--- src/rtl/seg_scan_ctrl.sv ---
// Scan scheduler for a 4-digit 7-segment display: steps an 8-slot ping-pong
// select code, blanks the start of each slot, and swaps double-buffered data only at frame ends.
module seg_scan_ctrl #(
    parameter int SLOT_CYC  = 50000,
    parameter int BLANK_CYC = 500
) (
    input  logic        clk,
    input  logic        rst,
    input  logic        en,
    input  logic        load,
    input  logic [15:0] data_in,
    input  logic [3:0]  dp_in,
    input  logic [3:0]  blank_in,
    output logic [3:0]  sel,
    output logic [7:0]  seg_data,
    output logic        frame_done,
    output logic        busy
);

    localparam int CW = $clog2(SLOT_CYC);
    localparam logic [CW-1:0] SLOT_LAST  = CW'(SLOT_CYC - 1);
    localparam logic [CW-1:0] BLANK_LAST = CW'(BLANK_CYC - 1);

    localparam logic [1:0] ST_IDLE  = 2'd0;
    localparam logic [1:0] ST_BLANK = 2'd1;
    localparam logic [1:0] ST_SHOW  = 2'd2;

    logic [1:0]    state, state_next;
    logic [CW-1:0] cnt, cnt_next;
    logic [3:0]    code, code_next;
    logic          wrap;
    logic          swap;

    logic [15:0]   act_data, pend_data;
    logic [3:0]    act_dp, pend_dp;
    logic [3:0]    act_blank, pend_blank;
    logic          pend_flag;

    logic [1:0]    digit;
    logic [3:0]    nibble;
    logic [7:0]    font_bits;
    logic [7:0]    seg_next;
    logic [3:0]    sel_next;

    function automatic logic [7:0] hex_font(input logic [3:0] v);
        case (v)
            4'h0: return 8'hC0;
            4'h1: return 8'hF9;
            4'h2: return 8'hA4;
            4'h3: return 8'hB0;
            4'h4: return 8'h99;
            4'h5: return 8'h92;
            4'h6: return 8'h82;
            4'h7: return 8'hF8;
            4'h8: return 8'h80;
            4'h9: return 8'h90;
            4'hA: return 8'h88;
            4'hB: return 8'h83;
            4'hC: return 8'hC6;
            4'hD: return 8'hA1;
            4'hE: return 8'h86;
            default: return 8'h8E;
        endcase
    endfunction

    // Ping-pong order: codes 1..4 walk digits 0..3, codes 5..8 walk back 3..0.
    function automatic logic [1:0] digit_of(input logic [3:0] c);
        case (c)
            4'd1, 4'd8: return 2'd0;
            4'd2, 4'd7: return 2'd1;
            4'd3, 4'd6: return 2'd2;
            default:    return 2'd3;
        endcase
    endfunction

    always_comb begin
        state_next = state;
        cnt_next   = cnt;
        code_next  = code;
        wrap       = 1'b0;
        if (!en) begin
            state_next = ST_IDLE;
            cnt_next   = '0;
            code_next  = 4'd1;
        end else begin
            case (state)
                ST_IDLE: begin
                    state_next = ST_BLANK;
                    cnt_next   = '0;
                    code_next  = 4'd1;
                end
                ST_BLANK: begin
                    cnt_next = cnt + 1'b1;
                    if (cnt == BLANK_LAST) state_next = ST_SHOW;
                end
                ST_SHOW: begin
                    if (cnt == SLOT_LAST) begin
                        state_next = ST_BLANK;
                        cnt_next   = '0;
                        if (code == 4'd8) begin
                            code_next = 4'd1;
                            wrap      = 1'b1;
                        end else begin
                            code_next = code + 4'd1;
                        end
                    end else begin
                        cnt_next = cnt + 1'b1;
                    end
                end
                default: begin
                    state_next = ST_IDLE;
                    cnt_next   = '0;
                    code_next  = 4'd1;
                end
            endcase
        end
    end

    // Outputs are registered from the next-state view so they line up with the state they describe.
    always_comb begin
        digit     = digit_of(code_next);
        nibble    = act_data[{digit, 2'b00} +: 4];
        font_bits = hex_font(nibble);
        seg_next  = 8'hFF;
        if (state_next == ST_SHOW && !act_blank[digit])
            seg_next = {~act_dp[digit], font_bits[6:0]};
        sel_next = (state_next == ST_IDLE) ? 4'd0 : code_next;
    end

    assign swap = wrap || (state == ST_IDLE && pend_flag);

    // NOTE: all state updates use non-blocking assignments so every register sees pre-edge values.
    always_ff @(posedge clk or posedge rst) begin
        if (rst) begin
            state      <= ST_IDLE;
            cnt        <= '0;
            code       <= 4'd1;
            act_data   <= '0;
            act_dp     <= '0;
            act_blank  <= 4'hF;
            pend_data  <= '0;
            pend_dp    <= '0;
            pend_blank <= 4'hF;
            pend_flag  <= 1'b0;
            sel        <= 4'd0;
            seg_data   <= 8'hFF;
            frame_done <= 1'b0;
            busy       <= 1'b0;
        end else begin
            state      <= state_next;
            cnt        <= cnt_next;
            code       <= code_next;
            sel        <= sel_next;
            seg_data   <= seg_next;
            frame_done <= wrap;
            busy       <= (state_next != ST_IDLE);
            if (swap) begin
                act_data  <= pend_data;
                act_dp    <= pend_dp;
                act_blank <= pend_blank;
            end
            // A load on a swap edge wins the flag: the fresh values still await the next swap.
            if (load) begin
                pend_data  <= data_in;
                pend_dp    <= dp_in;
                pend_blank <= blank_in;
                pend_flag  <= 1'b1;
            end else if (swap) begin
                pend_flag <= 1'b0;
            end
        end
    end

endmodule

--- config.mk ---
export PLATFORM = asap7
export DESIGN_NAME = seg_scan_ctrl
export DESIGN_NICKNAME = d
export VERILOG_FILES = /design/src/rtl/seg_scan_ctrl.sv
export SDC_FILE = /design/constraint.sdc
export NUM_CORES = 1
export LEC_CHECK = 0
export BUFFER_PORTS_ARGS = -buffer_cell BUFx2_ASAP7_75t_R
export CAP_MARGIN = 40
export CORE_MARGIN = 1
export CORE_UTILIZATION = 45
export CORNER = BC
export DETAILED_ROUTE_END_ITERATION = 8
export SYNTH_ARGS = -nofsm -noshare
export SYNTH_HDL_FRONTEND = slang
export SYNTH_SLANG_ARGS = --single-unit
--- constraint.sdc ---
# times in ps, capacitances in fF
create_clock -name clk -period 380 [get_ports clk]
set_clock_uncertainty 5 [all_clocks]
set_input_delay 57 -clock clk [delete_from_list [all_inputs] [get_ports clk]]
set_output_delay 57 -clock clk [all_outputs]
set_load 0.5 [all_outputs]
# Word-level counts from Yosys, hierarchy flattened
# Memories as Yosys holds them, arrays and structs flattened.
# Index checks and enable logic that the tools add are counted.
[classes] reduce_logical=11 n_shift=1 eq_ne=12 n_mux=24 n_bitwise=1 add_sub_neg=2 order_cmp=1
[ops] operator="$mux 16" count=2
[ops] operator="$pmux 16 s2" count=1
[ops] operator="$add 16x1->16 const B" count=1
[ops] operator="$eq 16x16->1 const B" count=1
[ops] operator="$eq 16x9->1 const B" count=1
[ops] operator="$mux 4" count=4
[ops] operator="$shiftx 16x5->4" count=1
[ops] operator="$pmux 2 s3" count=2
[ops] operator="$eq 4x2->1 const B" count=2
[ops] operator="$eq 4x3->1 const B" count=2
[ops] operator="$eq 4x4->1 const B" count=2
[ops] operator="$mux 1" count=8
[ops] operator="$mux 8" count=1
[ops] operator="$pmux 4 s2" count=1
[ops] operator="$mux 2" count=3
[ops] operator="$reduce_or 2->1" count=3
[ops] operator="$add 4x1->4 const B" count=1
[ops] operator="$bmux 1 s2" count=2
[ops] operator="$eq 2x2->1 const B" count=2
[ops] operator="$eq 4x1->1 const B" count=1
[ops] operator="$logic_not 2->1" count=2
[ops] operator="$reduce_bool 2->1" count=2
[ops] operator="$lt 2x3->1 const B" count=1
[ops] operator="$eq 2x1->1 const B" count=1
[ops] operator="other kinds (4)" count=5
[word_totals] n_memories=1 in_bits=28 wordCells=67 mem_bits_ro=112 ff_bits=85
[mem_list] name="(name not given)" words=16 word_bits=7 rd=1 rd_ports_with_merged_regs=0 write_ports=0 line_no="46" text="case (v)"

# Longest topological paths before layout
# Gate-level depths: netlist of run 1.
[logic_depth] depth_word=13 ltp_mapped=14

# Worst setup path before layout of run 1
# No wires, ideal clock.
[synth_path] path_type="register to register" startpoint="reg cnt[15]" endpoint="reg seg_data[5]" setup_ps=5.7 t_arrival_ps=353.9 path_stages_with_launch=12 path_slack_ps=15.4 path_buffers=1 cell_sequence="DFFASRHQNx1 > OR2x2 > OR5x1 > OR3x1 > AOI211x1 > INVx2 > BUFx6f > OR4x1 > OA211x2 > OA211x2 > OR3x2 > AO221x2"
[synth_between] elab_chain_len=12 word_cells_on_any_way=27 cone_classes="eq/ne (9); shift (1); mux (11); reduce/logical (5); memory (1)"
[synth_lines] element="from (decl)" line_no="29" text="logic [CW-1:0] cnt, cnt_next;"
[synth_lines] element="from (signal assigned)" line_no="151" text="cnt <= cnt_next;"
[synth_lines] element="$eq 16x16->1 (*)" line_no="97" text="if (cnt == SLOT_LAST) begin"
[synth_lines] element="$mux 4 (*)" line_no="97"
[synth_lines] element="$pmux 4 s2 (*)" line_no="86" text="case (state)"
[synth_lines] element="$mux 4 (*)" line_no="81" text="if (!en) begin"
[synth_lines] element="net code_next[3]" line_no="30" text="logic [3:0] code, code_next;"
[synth_lines] element="$eq 4x2->1 (tied with other cells)" line_no="68" text="case (c)"
[synth_lines] element="$reduce_or 2->1" line_no="68"
[synth_lines] element="$pmux 2 s3 (*)" line_no="68"
[synth_lines] element="branches (longest 4 deep; another with $mem_v2 16x7)"
[synth_lines] element="$mux 8 (*)" line_no="125" text="if (state_next == ST_SHOW && !act_blank[digit])"
[synth_lines] element="net seg_next[5]" line_no="42" text="logic [7:0] seg_next;"
[synth_lines] element="to (signal assigned)" line_no="154" text="seg_data <= seg_next;"
[synth_lines] element="to (decl)" line_no="15" text="output logic [7:0] seg_data,"
# Mark *: on every way through the listed nets, which the timed path passes. The select of a mux whose other input is x is not followed.
# A chain may end at the register's enable or synchronous reset.

# Final worst setup path of run 1
[layout_path] startpoint="reg cnt[4]" endpoint="reg seg_data[1]"
# Same word-level chain as after synthesis.

==> metrics.md, run 1 <==
| Metric | Value |
|---|---|
| Slew Viols, Final | 0 |
| Switch Pwr | approximately 200 uW |
| Clock sinks | 82 |
| Avg WL per Cell | 1.714 um |
| Setup TNS | 0 ps |
| Pin count of the biggest net entering global routing | 36 |
| Synth async-reset ratio | 100.0% |
| CP Capture Type | flop |
| Final WL | 1.116 mm |
| Final Non-Filler Cells | 651 |
| CP required | 409 ps |
| Drt first pass iters | 4 |
| Rel. slew slack | 57.27% |
| TritonCTS clock tree | done |
| Logic pwr share | 19.2% |
| Core Rows | 43 |
| RSZ-0062 raised after global routing | false |
| CP Class | flop to flop |
| Starting Density | between 40% and 50% |
| Clock latency on the worst-skew pair | 48 ps |
| #FFs+latches synth | 82 |
| N_diodes | 0 |
| CP max FO | 8 |
| TritonCTS Buffers | 9 |
| Synth unique cells | 32 |
| IO Pins | 42 |
| Cell Chain, Critical Path | NAND2x1 > OR5x1 > OR5x1 > AOI21x1 > INVx1 > AND3x1 > OR5x1 > AND3x1 > AND2x2 > XNOR2x2 > AO221x2 |
| GRT Total Usage | approximately 7.4% |
| GR Overflow Total | 0 |
| Sequential area share after synthesis | 48.42% |
| M2 WL | 460 um |
| Syn Std Cell Area | 64.20 um^2 |
| Leak | 37.48 nW |
| DRT iter0 DRCs | 140 |
| Clock power frac | 33.2% |
| F_max | 2737 MHz |
| PD cells | 8585 nW/um^2 |
| Hold path cells | 2 |
| Final GP Congestion | approximately 0.61 |
| Reg2reg path depth | 11 |
| Final #Nets | 589 |
| Period utilization | between 90% and 100% |
| Hold-fix buffers, CTS | 0 |
| CP most frequent cell | OR5x1 |
| Most frequent cells in the layout | 82 x DFFASRHQNx1, 82 x TIEHIx1, 51 x NAND2x1, 42 x BUFx2 |
| Int Power | between 400 and 500 uW |
| Final hold violations | 0 |
| Top Metal Used | M5 |
| Via density | 6.581 |
| ANT nets after route | 0 |
| Synth warnings | 1 |
| CORE AREA | 137.9 um^2 |
| Routed vias | around 4,300 |
| Area grow syn2layout | 15.88% |
| DR DRC count | 0 |
| Crit path launch type | flop |
| Final setup violation count | 0 |
| Placed Cells | 636 |
| Slowest cell on crit path | DFFASRHQNx1 |
| First-pass GRT wire length | 1.840 mm |
| Final min period | 365.4 ps |
| Sequential power share | 47.6% |
| Switch share | between 30% and 40% |
| M4 WL | 101 um |
| Setup repair bufs after CTS | 0 |
| Root Buffer | BUFx4 |
| M3 WL | between 500 and 600 um |
| Worst min-delay path category | input pin to flop |
| Worst-path clk slew | 19 ps |
| Vias in the first global route | 3,854 |
| Die area | 194.4 um^2 |
| VDD IR max | 0.002602 V |
| Clock Tree Buf Depth | 2 |
| Die Ht | 13.94 um |
| Dpl hpwl | 840.3 um |
| Main flop type after synthesis | DFFASRHQNx1 |
| Post-layout util | 53.93% |
| Power Total | ~640 uW |
| CP arrival | 394 ps |
| Outcome | completed |
| Slew @ Worst Pin | 136.7 ps |
| Largest stage delay on the critical path | 63 ps |
| Die width | between 10 and 15 um |
| Port Buf Inserts | 41 |
| H-tree Lvls | 3 |
| Post-CTS sizing | 0 |
| Max-Cap Viols | 0 |
| Syn Area/Cell | 0.1469 um^2 |
| Post-synthesis cell count | 437 |
| Share of layout cells above drive strength 1 | 30.27% |
[kinds of logic after synthesis]
| group | after synthesis | share of synthesized area (%) |
|---|---|---|
| AOI/OAI and AO/OA | 94 | 16.60 |
| buffers and inverters | 65 | 5.950 |
| xor gates and xnor gates | 6 | 1.499 |
| and+or+nand+nor | 189 | 27.46 |
| DFF | 82 | 48.42 |
| other | 1 | 0.06814 |
[registers in the layout, summed over array words and instances (netlist names)]
register and flops:
seg_data 8, code 2, pend_data 16, cnt 16, act_data 16, pend_blank 4, frame_done 1, act_blank 4
pend_dp 4, sel 3, state 2, act_dp 4, busy 1, pend_flag 1
[synthesized netlist by cell type, types with 6 or more instances]
master       count  area (um^2)
AND2x2          35        3.062
AND3x1          29        2.537
AND4x1           6       0.6124
AND5x1           7       0.8165
AO21x1          19        1.662
AOI21x1         21        2.449
BUFx2           22        1.604
DFFASRHQNx1     82        31.08
INVx1           36        1.575
NAND2x1         51        4.461
NOR2x1          15        1.312
OA21x2          32        3.266
OR2x2            8       0.6998
OR3x1           16        1.400
OR4x1            6       0.6124
OR5x1            9        1.050
[area by class of cell]
cell class / count / area (um^2)
clock buffer: 12 / 1.458
clock inverter: 3 / 0.2624
fill: 782 / 63.54
inverter: 39 / 1.764
multi-input combinational: 289 / 29.25
sequential: 82 / 31.08
tap: 86 / 2.508
tie: 82 / 3.587
timing repair buffer: 58 / 4.476
[worst paths after layout]
path	endpoint	slack, ps	from
min	pend_data[11]	16	data_in[11]
min reg2reg	act_data[0]	33	pend_data[0]
min in group asynchronous	cnt[13]	27	rst
max in group asynchronous	code[0]	246	rst
max	seg_data[1]	15	cnt[4]
max reg2reg	seg_data[1]	15	cnt[4]
[power groups by stage]
stage | clock network, mW | logic (mW) | registers, mW
after floorplan | 0 | 0.109 | 0.308
after global placement | 0 | 0.122 | 0.312
after detailed placement | 0 | 0.123 | 0.312
after CTS | 0.217 | 0.123 | 0.304
after global routing | 0.227 | 0.130 | 0.305
final | 0.212 | 0.123 | 0.304
[critical path: cells and delay by family (launching register included)]
kind | cells | cell delay [ps]
AND/OR/NAND/NOR | 7 | 199
flip-flops | 1 | 63
AO/OA/AOI/OAI | 2 | 42
buffers and inverters | 1 | 21
XOR/XNOR | 1 | 20
[through the flow]
step | hold slack, ps | cell area, um^2 | worst slack, ps
4_1_cts | 14.09 | 74.39 | 18.08
2_1_floorplan | 33.37 | 67.74 | 15.37
3_5_place_dp | 34.66 | 72.67 | 22.25
3_3_place_gp | 34.21 | 72.67 | 27.18
6_report | 15.65 | 74.39 | 14.64
5_1_grt | 12.36 | 74.39 | 5.534
[routing by layer]
metal	vias to the layer above	track usage, %
M7	-	0
M6	0	0
M5	0	3.146
M4	41	2.380
M3	245	13.01
M2	2342	17.97
M1	1656	-
Power figures use the tool's default switching activity.
==> inputs of run 2 (changes only) <==
Clock period 380 ps to 340 ps, I/O delays scaled along.
==> run 2 against run 1 <==
Net effect: combinational power up 20%; clock power is 16% higher; sequential share of layout area fell by 2.2 points; register-to-register slack got worse by 13 ps; via count rose by 2.3%; die area did not move; total power is 14% higher; first-iteration DRC count down 48%; global-route usage barely moved.
==> metrics.md, run 2 (synthesized netlist as in run 1, its figures left out) <==
| Metric | Value |
|---|---|
| Outcome | completed |
| Switch Pwr | 222.0 uW (+13%) |
| Hold Worst Slack | 9.423 ps (-6.223 ps) |
| VDD IR max | 0.003453 V (+33%) |
| Drt first pass iters | 4 (unchanged) |
| Sequential power share | 46.3% (-1.3 points) |
| Placed Cells | 657 (+3.3%) |
| PD cells | 9280 nW/um^2 (+8.1%) |
| Share of layout cells above drive strength 1 | 36.27% (+6.0 points) |
| F_max | 2959 MHz (+8.1%) |
| Hold-fix buffers, CTS | 0 (unchanged) |
| DRT iter0 DRCs | 73 (-48%) |
| GR Overflow Total | 0 (unchanged) |
| Die width | 13.94 um (unchanged) |
| GRT Total Usage | 7.376% (+0.020 points) |
| Max-Cap Viols | 0 (unchanged) |
| Clock power frac | 33.6% (+0.4 points) |
| Pin count of the biggest net entering global routing | 33 (-8.3%) |
| Final #Nets | 624 (+5.9%) |
| Vias in the first global route | 4,000 (+3.8%) |
| H-tree Lvls | 3 (unchanged) |
| Switch share | 30.43% (-0.28 points) |
| CP most frequent cell | OA211x2 |
| Final Non-Filler Cells | 687 (+5.5%) |
| Final min period | 338.0 ps (-27.36 ps) |
| Via density | 6.381 (-3.0%) |
| Final GP Congestion | 0.6144 (+0.57%) |
| Die area | 194.4 um^2 (unchanged) |
| Cell Chain, Critical Path | OR2x2 > OR5x1 > OR5x1 > AOI21x1 > BUFx3 > OA211x2 > OAI21x1 > OA211x2 > OA211x2 > OR3x2 > AO221x2 |
| Int Power | 507.5 uW (+15%) |
| Clock sinks | 82 (unchanged) |
| First-pass GRT wire length | 1.861 mm (+1.1%) |
| Dpl hpwl | 838.8 um (-0.18%) |
| CP Class | flop to flop |
| Root Buffer | BUFx4 |
| Crit path buf inv count | 1 (unchanged) |
| Area grow syn2layout | 22.46% |
| CORE AREA | 137.9 um^2 (unchanged) |
| ANT nets after route | 0 (unchanged) |
| Clock latency on the worst-skew pair | 48 ps (about the same) |
| Die Ht | 13.94 um (unchanged) |
| Starting Density | 46.54% (unchanged) |
| CP max FO | 8 (unchanged) |
| Worst min-delay path category | input pin to flop |
| CP required | 378 ps (-31 ps) |
| Final hold violations | 0 (unchanged) |
| CP top delay family | simple AND/OR/NAND/NOR gates |
| RSZ-0062 raised after global routing | true |
| Slowest cell on crit path | DFFASRHQNx1 |
| Final WL | 1.139 mm (+2.1%) |
| IO Pins | 42 (unchanged) |
| Largest registers | act_data (16), cnt (16), pend_data (16) |
| Avg WL per Cell | 1.658 um (-3.3%) |
| Most frequent cells in the layout | 82 x DFFASRHQNx1, 82 x TIEHIx1, 51 x NAND2x1, 44 x BUFx3, 42 x BUFx2 |
| CP Capture Type | flop |
| DR DRC count | 0 (unchanged) |
| Crit path launch type | flop |
| Core Rows | 43 (unchanged) |
| N_diodes | 0 (unchanged) |
| TritonCTS Buffers | 9 (unchanged) |
| TritonCTS clock tree | done |
| Power Total | 729.6 uW (+14%) |
| CP arrival | 376 ps (-18 ps) |
| Slew @ Worst Pin | 126.4 ps (-10.31 ps) |
| Clock Tree Buf Depth | 2 (unchanged) |
| Port Buf Inserts | 41 (unchanged) |
| Final setup violation count | 0 (unchanged) |
| Rel. slew slack | 60.49% (+3.2 points) |
| Slew Viols, Final | 0 (unchanged) |
| Routed vias | 4,384 (+2.3%) |
| Worst-path clk slew | 19 ps (about the same) |
| Leak | 43.41 nW (+16%) |
| Logic pwr share | 20.2% (+1.0 points) |
| Largest stage delay on the critical path | 44 ps (-18 ps) |
| Period utilization | 99.41% (+3.3 points) |
[run 2: changes by cell type in the layout (fill, tap and decap cells not counted), moves of 2 or more]
cell / previous run / this run
INVx4: 3 / 0
BUFx8: 0 / 2
BUFx3: 17 / 44
AND3x2: 0 / 2
AND2x2: 35 / 33
AND2x4: 0 / 2
AND3x1: 29 / 25
INVx3: 0 / 2
AND3x4: 0 / 2
INVx2: 4 / 7
BUFx6f: 0 / 5
[run 2: layout make-up]
| class | count | area (um^2) |
|---|---|---|
| fillers | 734 | 59.31 |
| flip-flops and latches | 82 | 31.08 |
| multi-input cells | 289 | 30.03 |
| repair buffers | 91 | 7.684 |
| tie cells | 82 | 3.587 |
| well taps | 86 | 2.508 |
| inverters | 39 | 1.793 |
| clock buffers | 13 | 1.575 |
| clock inverters | 3 | 0.2479 |
| repair inverters | 2 | 0.1021 |
[run 2: power groups by stage]
stage	sequential, mW	combinational (mW)	clock [mW]
after floorplan	0.345	0.124	0
after global placement	0.346	0.141	0
after detailed placement	0.347	0.142	0
after CTS	0.338	0.143	0.249
after global routing	0.339	0.156	0.261
final	0.337	0.147	0.245
[run 2: stage by stage]
stage | util (%) | instance area (um^2) | setup TNS, ps | setup WS, ps
floorplan | - | 67.88 | -106.5 | -16.31
global placement | 54.20 | 74.75 | 0 | 6.323
detailed placement | 54.20 | 74.75 | 0 | 2.020
CTS | 55.53 | 76.59 | 0 | 2.122
global route | 57.00 | 78.62 | -23.50 | -3.935
finish | 57.00 | 78.62 | 0 | 2.003
[run 2: layer usage]
layer  wire length, um  global-route usage, %  vias to the layer above
M4                 101                  2.134                       33
M7                   0                      0                        -
M5                  36                  2.932                        0
M3                 530                  13.70                      211
M6                   0                      0                        0
M2                 471                  17.64                     2414
M1                   -                      -                     1726
[run 2: path summary, 6_finish.rpt]
kind	start	end	slack (ps)	cells past startpoint
setup reg to reg	cnt[15]	seg_data[2]	2	11
min in group asynchronous	rst	act_data[13]	15	2
hold / removal	dp_in[0]	pend_dp[0]	9	2
setup / recovery	cnt[15]	seg_data[2]	2	11
hold reg to reg	pend_data[2]	act_data[2]	32	1
max in group asynchronous	rst	seg_data[2]	220	3
[run 2: timing repair]
action                                  4_1_cts  5_1_grt
endpoints found under the setup margin        2        7
pin swaps                                     0       13
gates cloned                                  0        3
resized for setup                             1       19
setup buffers                                 0       11
==> inputs of run 3 (changes only) <==
Settings changed: CTS_BUF_LIST set to BUFx2_ASAP7_75t_R.
==> run 3 against run 2 <==
Net effect: sequential share of layout area grew 0.24 points; die area did not move; final cell count is the same; clock power shrank 29%; hold slack worse by 1.9 ps; first-iteration DRC count grew 6.8%; combinational power is essentially flat; largest power group unchanged; highest routed layer unchanged.
==> metrics.md, run 3 (synthesized netlist as in run 1, its figures left out) <==
| Metric | Value |
|---|---|
| Port Buf Inserts | 41 (unchanged) |
| Outcome | completed |
| PD cells | 8430 nW/um^2 (-9.2%) |
| Worst-path clk slew | 29 ps (+10 ps) |
| Area grow syn2layout | 21.71% |
| TritonCTS Buffers | 9 (unchanged) |
| Clock power frac | 26.6% (-7.0 points) |
| GRT Total Usage | 7.365% (-0.011 points) |
| ANT nets after route | 0 (unchanged) |
| Slew Viols, Final | 0 (unchanged) |
| Root Buffer | BUFx2 |
| Clock latency on the worst-skew pair | 49 ps (about the same) |
| Max-Cap Viols | 0 (unchanged) |
| CP most frequent cell | BUFx3 |
| CP Class | flop to flop |
| Levels on crit path | 12 (+1) |
| CP Capture Type | flop |
| RSZ-0062 raised after global routing | true |
| Vias in the first global route | 4,016 (+0.40%) |
| Power Total | 658.7 uW (-9.7%) |
| Crit path launch type | flop |
| DR DRC count | 0 (unchanged) |
| Reg2reg path depth | 12 (+1) |
| Slew @ Worst Pin | 124.5 ps (-1.938 ps) |
| Die width | 13.94 um (unchanged) |
| GR Overflow Total | 0 (unchanged) |
| Largest registers | act_data (16), cnt (16), pend_data (16) |
| CP max FO | 6 (-2) |
| F_max | 2947 MHz (-0.38%) |
| Sequential power share | 51.1% (+4.8 points) |
| Final WL | 1.144 mm (+0.44%) |
| Via density | 6.389 (+0.11%) |
| # fillers | 736 (+0.27%) |
| Share of layout cells above drive strength 1 | 36.94% (+0.67 points) |
| H-tree Lvls | 3 (unchanged) |
| DRT iter0 DRCs | 78 (+6.8%) |
| Final min period | 339.3 ps (+1.301 ps) |
| Pin count of the biggest net entering global routing | 33 (unchanged) |
| CORE AREA | 137.9 um^2 (unchanged) |
| TritonCTS clock tree | done |
| Hold Worst Slack | 7.500 ps (-1.924 ps) |
| Final GP Congestion | 0.6144 (unchanged) |
| Avg WL per Cell | 1.665 um (+0.44%) |
| Clock Tree Buf Depth | 2 (unchanged) |
| CP arrival | 370 ps (-6 ps) |
| M3 WL | 539 um (+1.7%) |
| M2 WL | 478 um (+1.5%) |
| Dpl hpwl | 838.8 um (unchanged) |
| Clock sinks | 82 (unchanged) |
| Switch share | 33.75% (+3.3 points) |
| Logic pwr share | 22.3% (+2.1 points) |
| Drt first pass iters | 4 (unchanged) |
| Switch Pwr | 222.3 uW (+0.13%) |
| Largest stage delay on the critical path | 62 ps (+17 ps) |
| Most frequent cells in the layout | 82 x DFFASRHQNx1, 82 x TIEHIx1, 51 x NAND2x1, 51 x BUFx2, 45 x BUFx3 |
| VDD IR max | 0.003166 V (-8.3%) |
| Final #Nets | 624 (unchanged) |
| Starting Density | 46.54% (unchanged) |
| Rel. slew slack | 61.10% (+0.61 points) |
| CP required | 371 ps (-7 ps) |
| Final setup violation count | 0 (unchanged) |
| Final hold violations | 0 (unchanged) |
| IO Pins | 42 (unchanged) |
| First-pass GRT wire length | 1.863 mm (+0.11%) |
| Slowest cell on crit path | DFFASRHQNx1 |
| Leak | 42.78 nW (-1.5%) |
| Period utilization | 99.79% (+0.38 points) |
| Routed vias | 4,389 (+0.11%) |
| M4 WL | 89 um (-12%) |
| Hold-fix buffers, CTS | 0 (unchanged) |
| Worst min-delay path category | input pin to flop |
| Die Ht | 13.94 um (unchanged) |
| Int Power | 436.3 uW (-14%) |
| CP top delay family | simple AND/OR/NAND/NOR gates |
| Hold path cells | 2 (unchanged) |
| Cell Chain, Critical Path | NOR3x1 > AND5x1 > AND3x1 > AOI211x1 > BUFx3 > AND4x1 > OR5x1 > BUFx3 > NAND3x1 > OR2x2 > AO32x1 > OR3x1 |
| Core Rows | 43 (unchanged) |
| Crit path buf inv count | 2 (+1) |
| Die area | 194.4 um^2 (unchanged) |
| N_diodes | 0 (unchanged) |
-- run 3: cell types whose count changed in the layout (fill, tap and decap cells not counted), moves of 2 or more --
cell,delta
AND3x2,+2
BUFx2,+9
BUFx4,-9
BUFx8,-2
INVx2,+3
AND3x1,-2
-- run 3: final timing paths --
kind / to / start / slack [ps]
setup / recovery: seg_data[0] / sel[1] / 0.7
hold / removal: pend_data[4] / data_in[4] / 7
setup reg to reg: seg_data[0] / sel[1] / 0.7
hold reg to reg: act_data[2] / pend_data[2] / 32
max in group asynchronous: code[0] / rst / 221
min in group asynchronous: act_data[13] / rst / 13
-- run 3: power groups by stage --
stage / sequential, mW / clock (mW) / combinational (mW)
after floorplan: 0.345 / 0 / 0.124
after global placement: 0.346 / 0 / 0.141
after detailed placement: 0.347 / 0 / 0.142
after CTS: 0.337 / 0.179 / 0.144
after global routing: 0.339 / 0.191 / 0.156
final: 0.337 / 0.175 / 0.147
-- run 3: timing repair --
| action | 4_1_cts | 5_1_grt |
|---|---|---|
| hold endpoints to repair | 0 | 0 |
| gates resized for setup | 3 | 20 |
| setup endpoints to repair | 3 | 7 |
| cloned | 0 | 3 |
| setup buffers | 0 | 11 |
| pin swaps | 0 | 14 |
-- run 3: layer usage --
metal | up-vias | global-route usage, % | part of all wire, %
M1 | 1726 | - | -
M7 | - | 0 | 0
M5 | 0 | 2.868 | 3.1
M4 | 34 | 2.134 | 7.8
M2 | 2435 | 17.44 | 42
M6 | 0 | 0 | 0
M3 | 194 | 13.86 | 47
-- run 3: final cells by class --
cell class                      instances  area [um^2]  area share, %
Clock inverter                          6       0.4228         0.5411
Sequential cell                        82        31.08          39.78
Timing Repair Buffer                   91        7.655          9.797
Tie cell                               82        3.587          4.590
Timing Repair inverter                  2       0.1021         0.1306
Clock buffer                           10       0.7290         0.9330
Multi-Input combinational cell        289        30.25          38.72
Inverter                               39        1.793          2.295
Tap cell                               86        2.508          3.210
-- run 3: metrics by stage --
| step | TNS (ps) | setup slack (ps) | instances | util [%] | cell area [um^2] |
|---|---|---|---|---|---|
| final | 0 | 0.7027 | 687 | 56.65 | 78.13 |
| after global routing | -22.55 | -4.414 | 687 | 56.65 | 78.13 |
| after CTS | 0 | 2.343 | 673 | 55.15 | 76.06 |
| after global placement | 0 | 6.323 | 657 | 54.20 | 74.75 |
| after floorplan | -106.5 | -16.31 | 518 | - | 67.88 |
| after detailed placement | 0 | 2.020 | 657 | 54.20 | 74.75 |
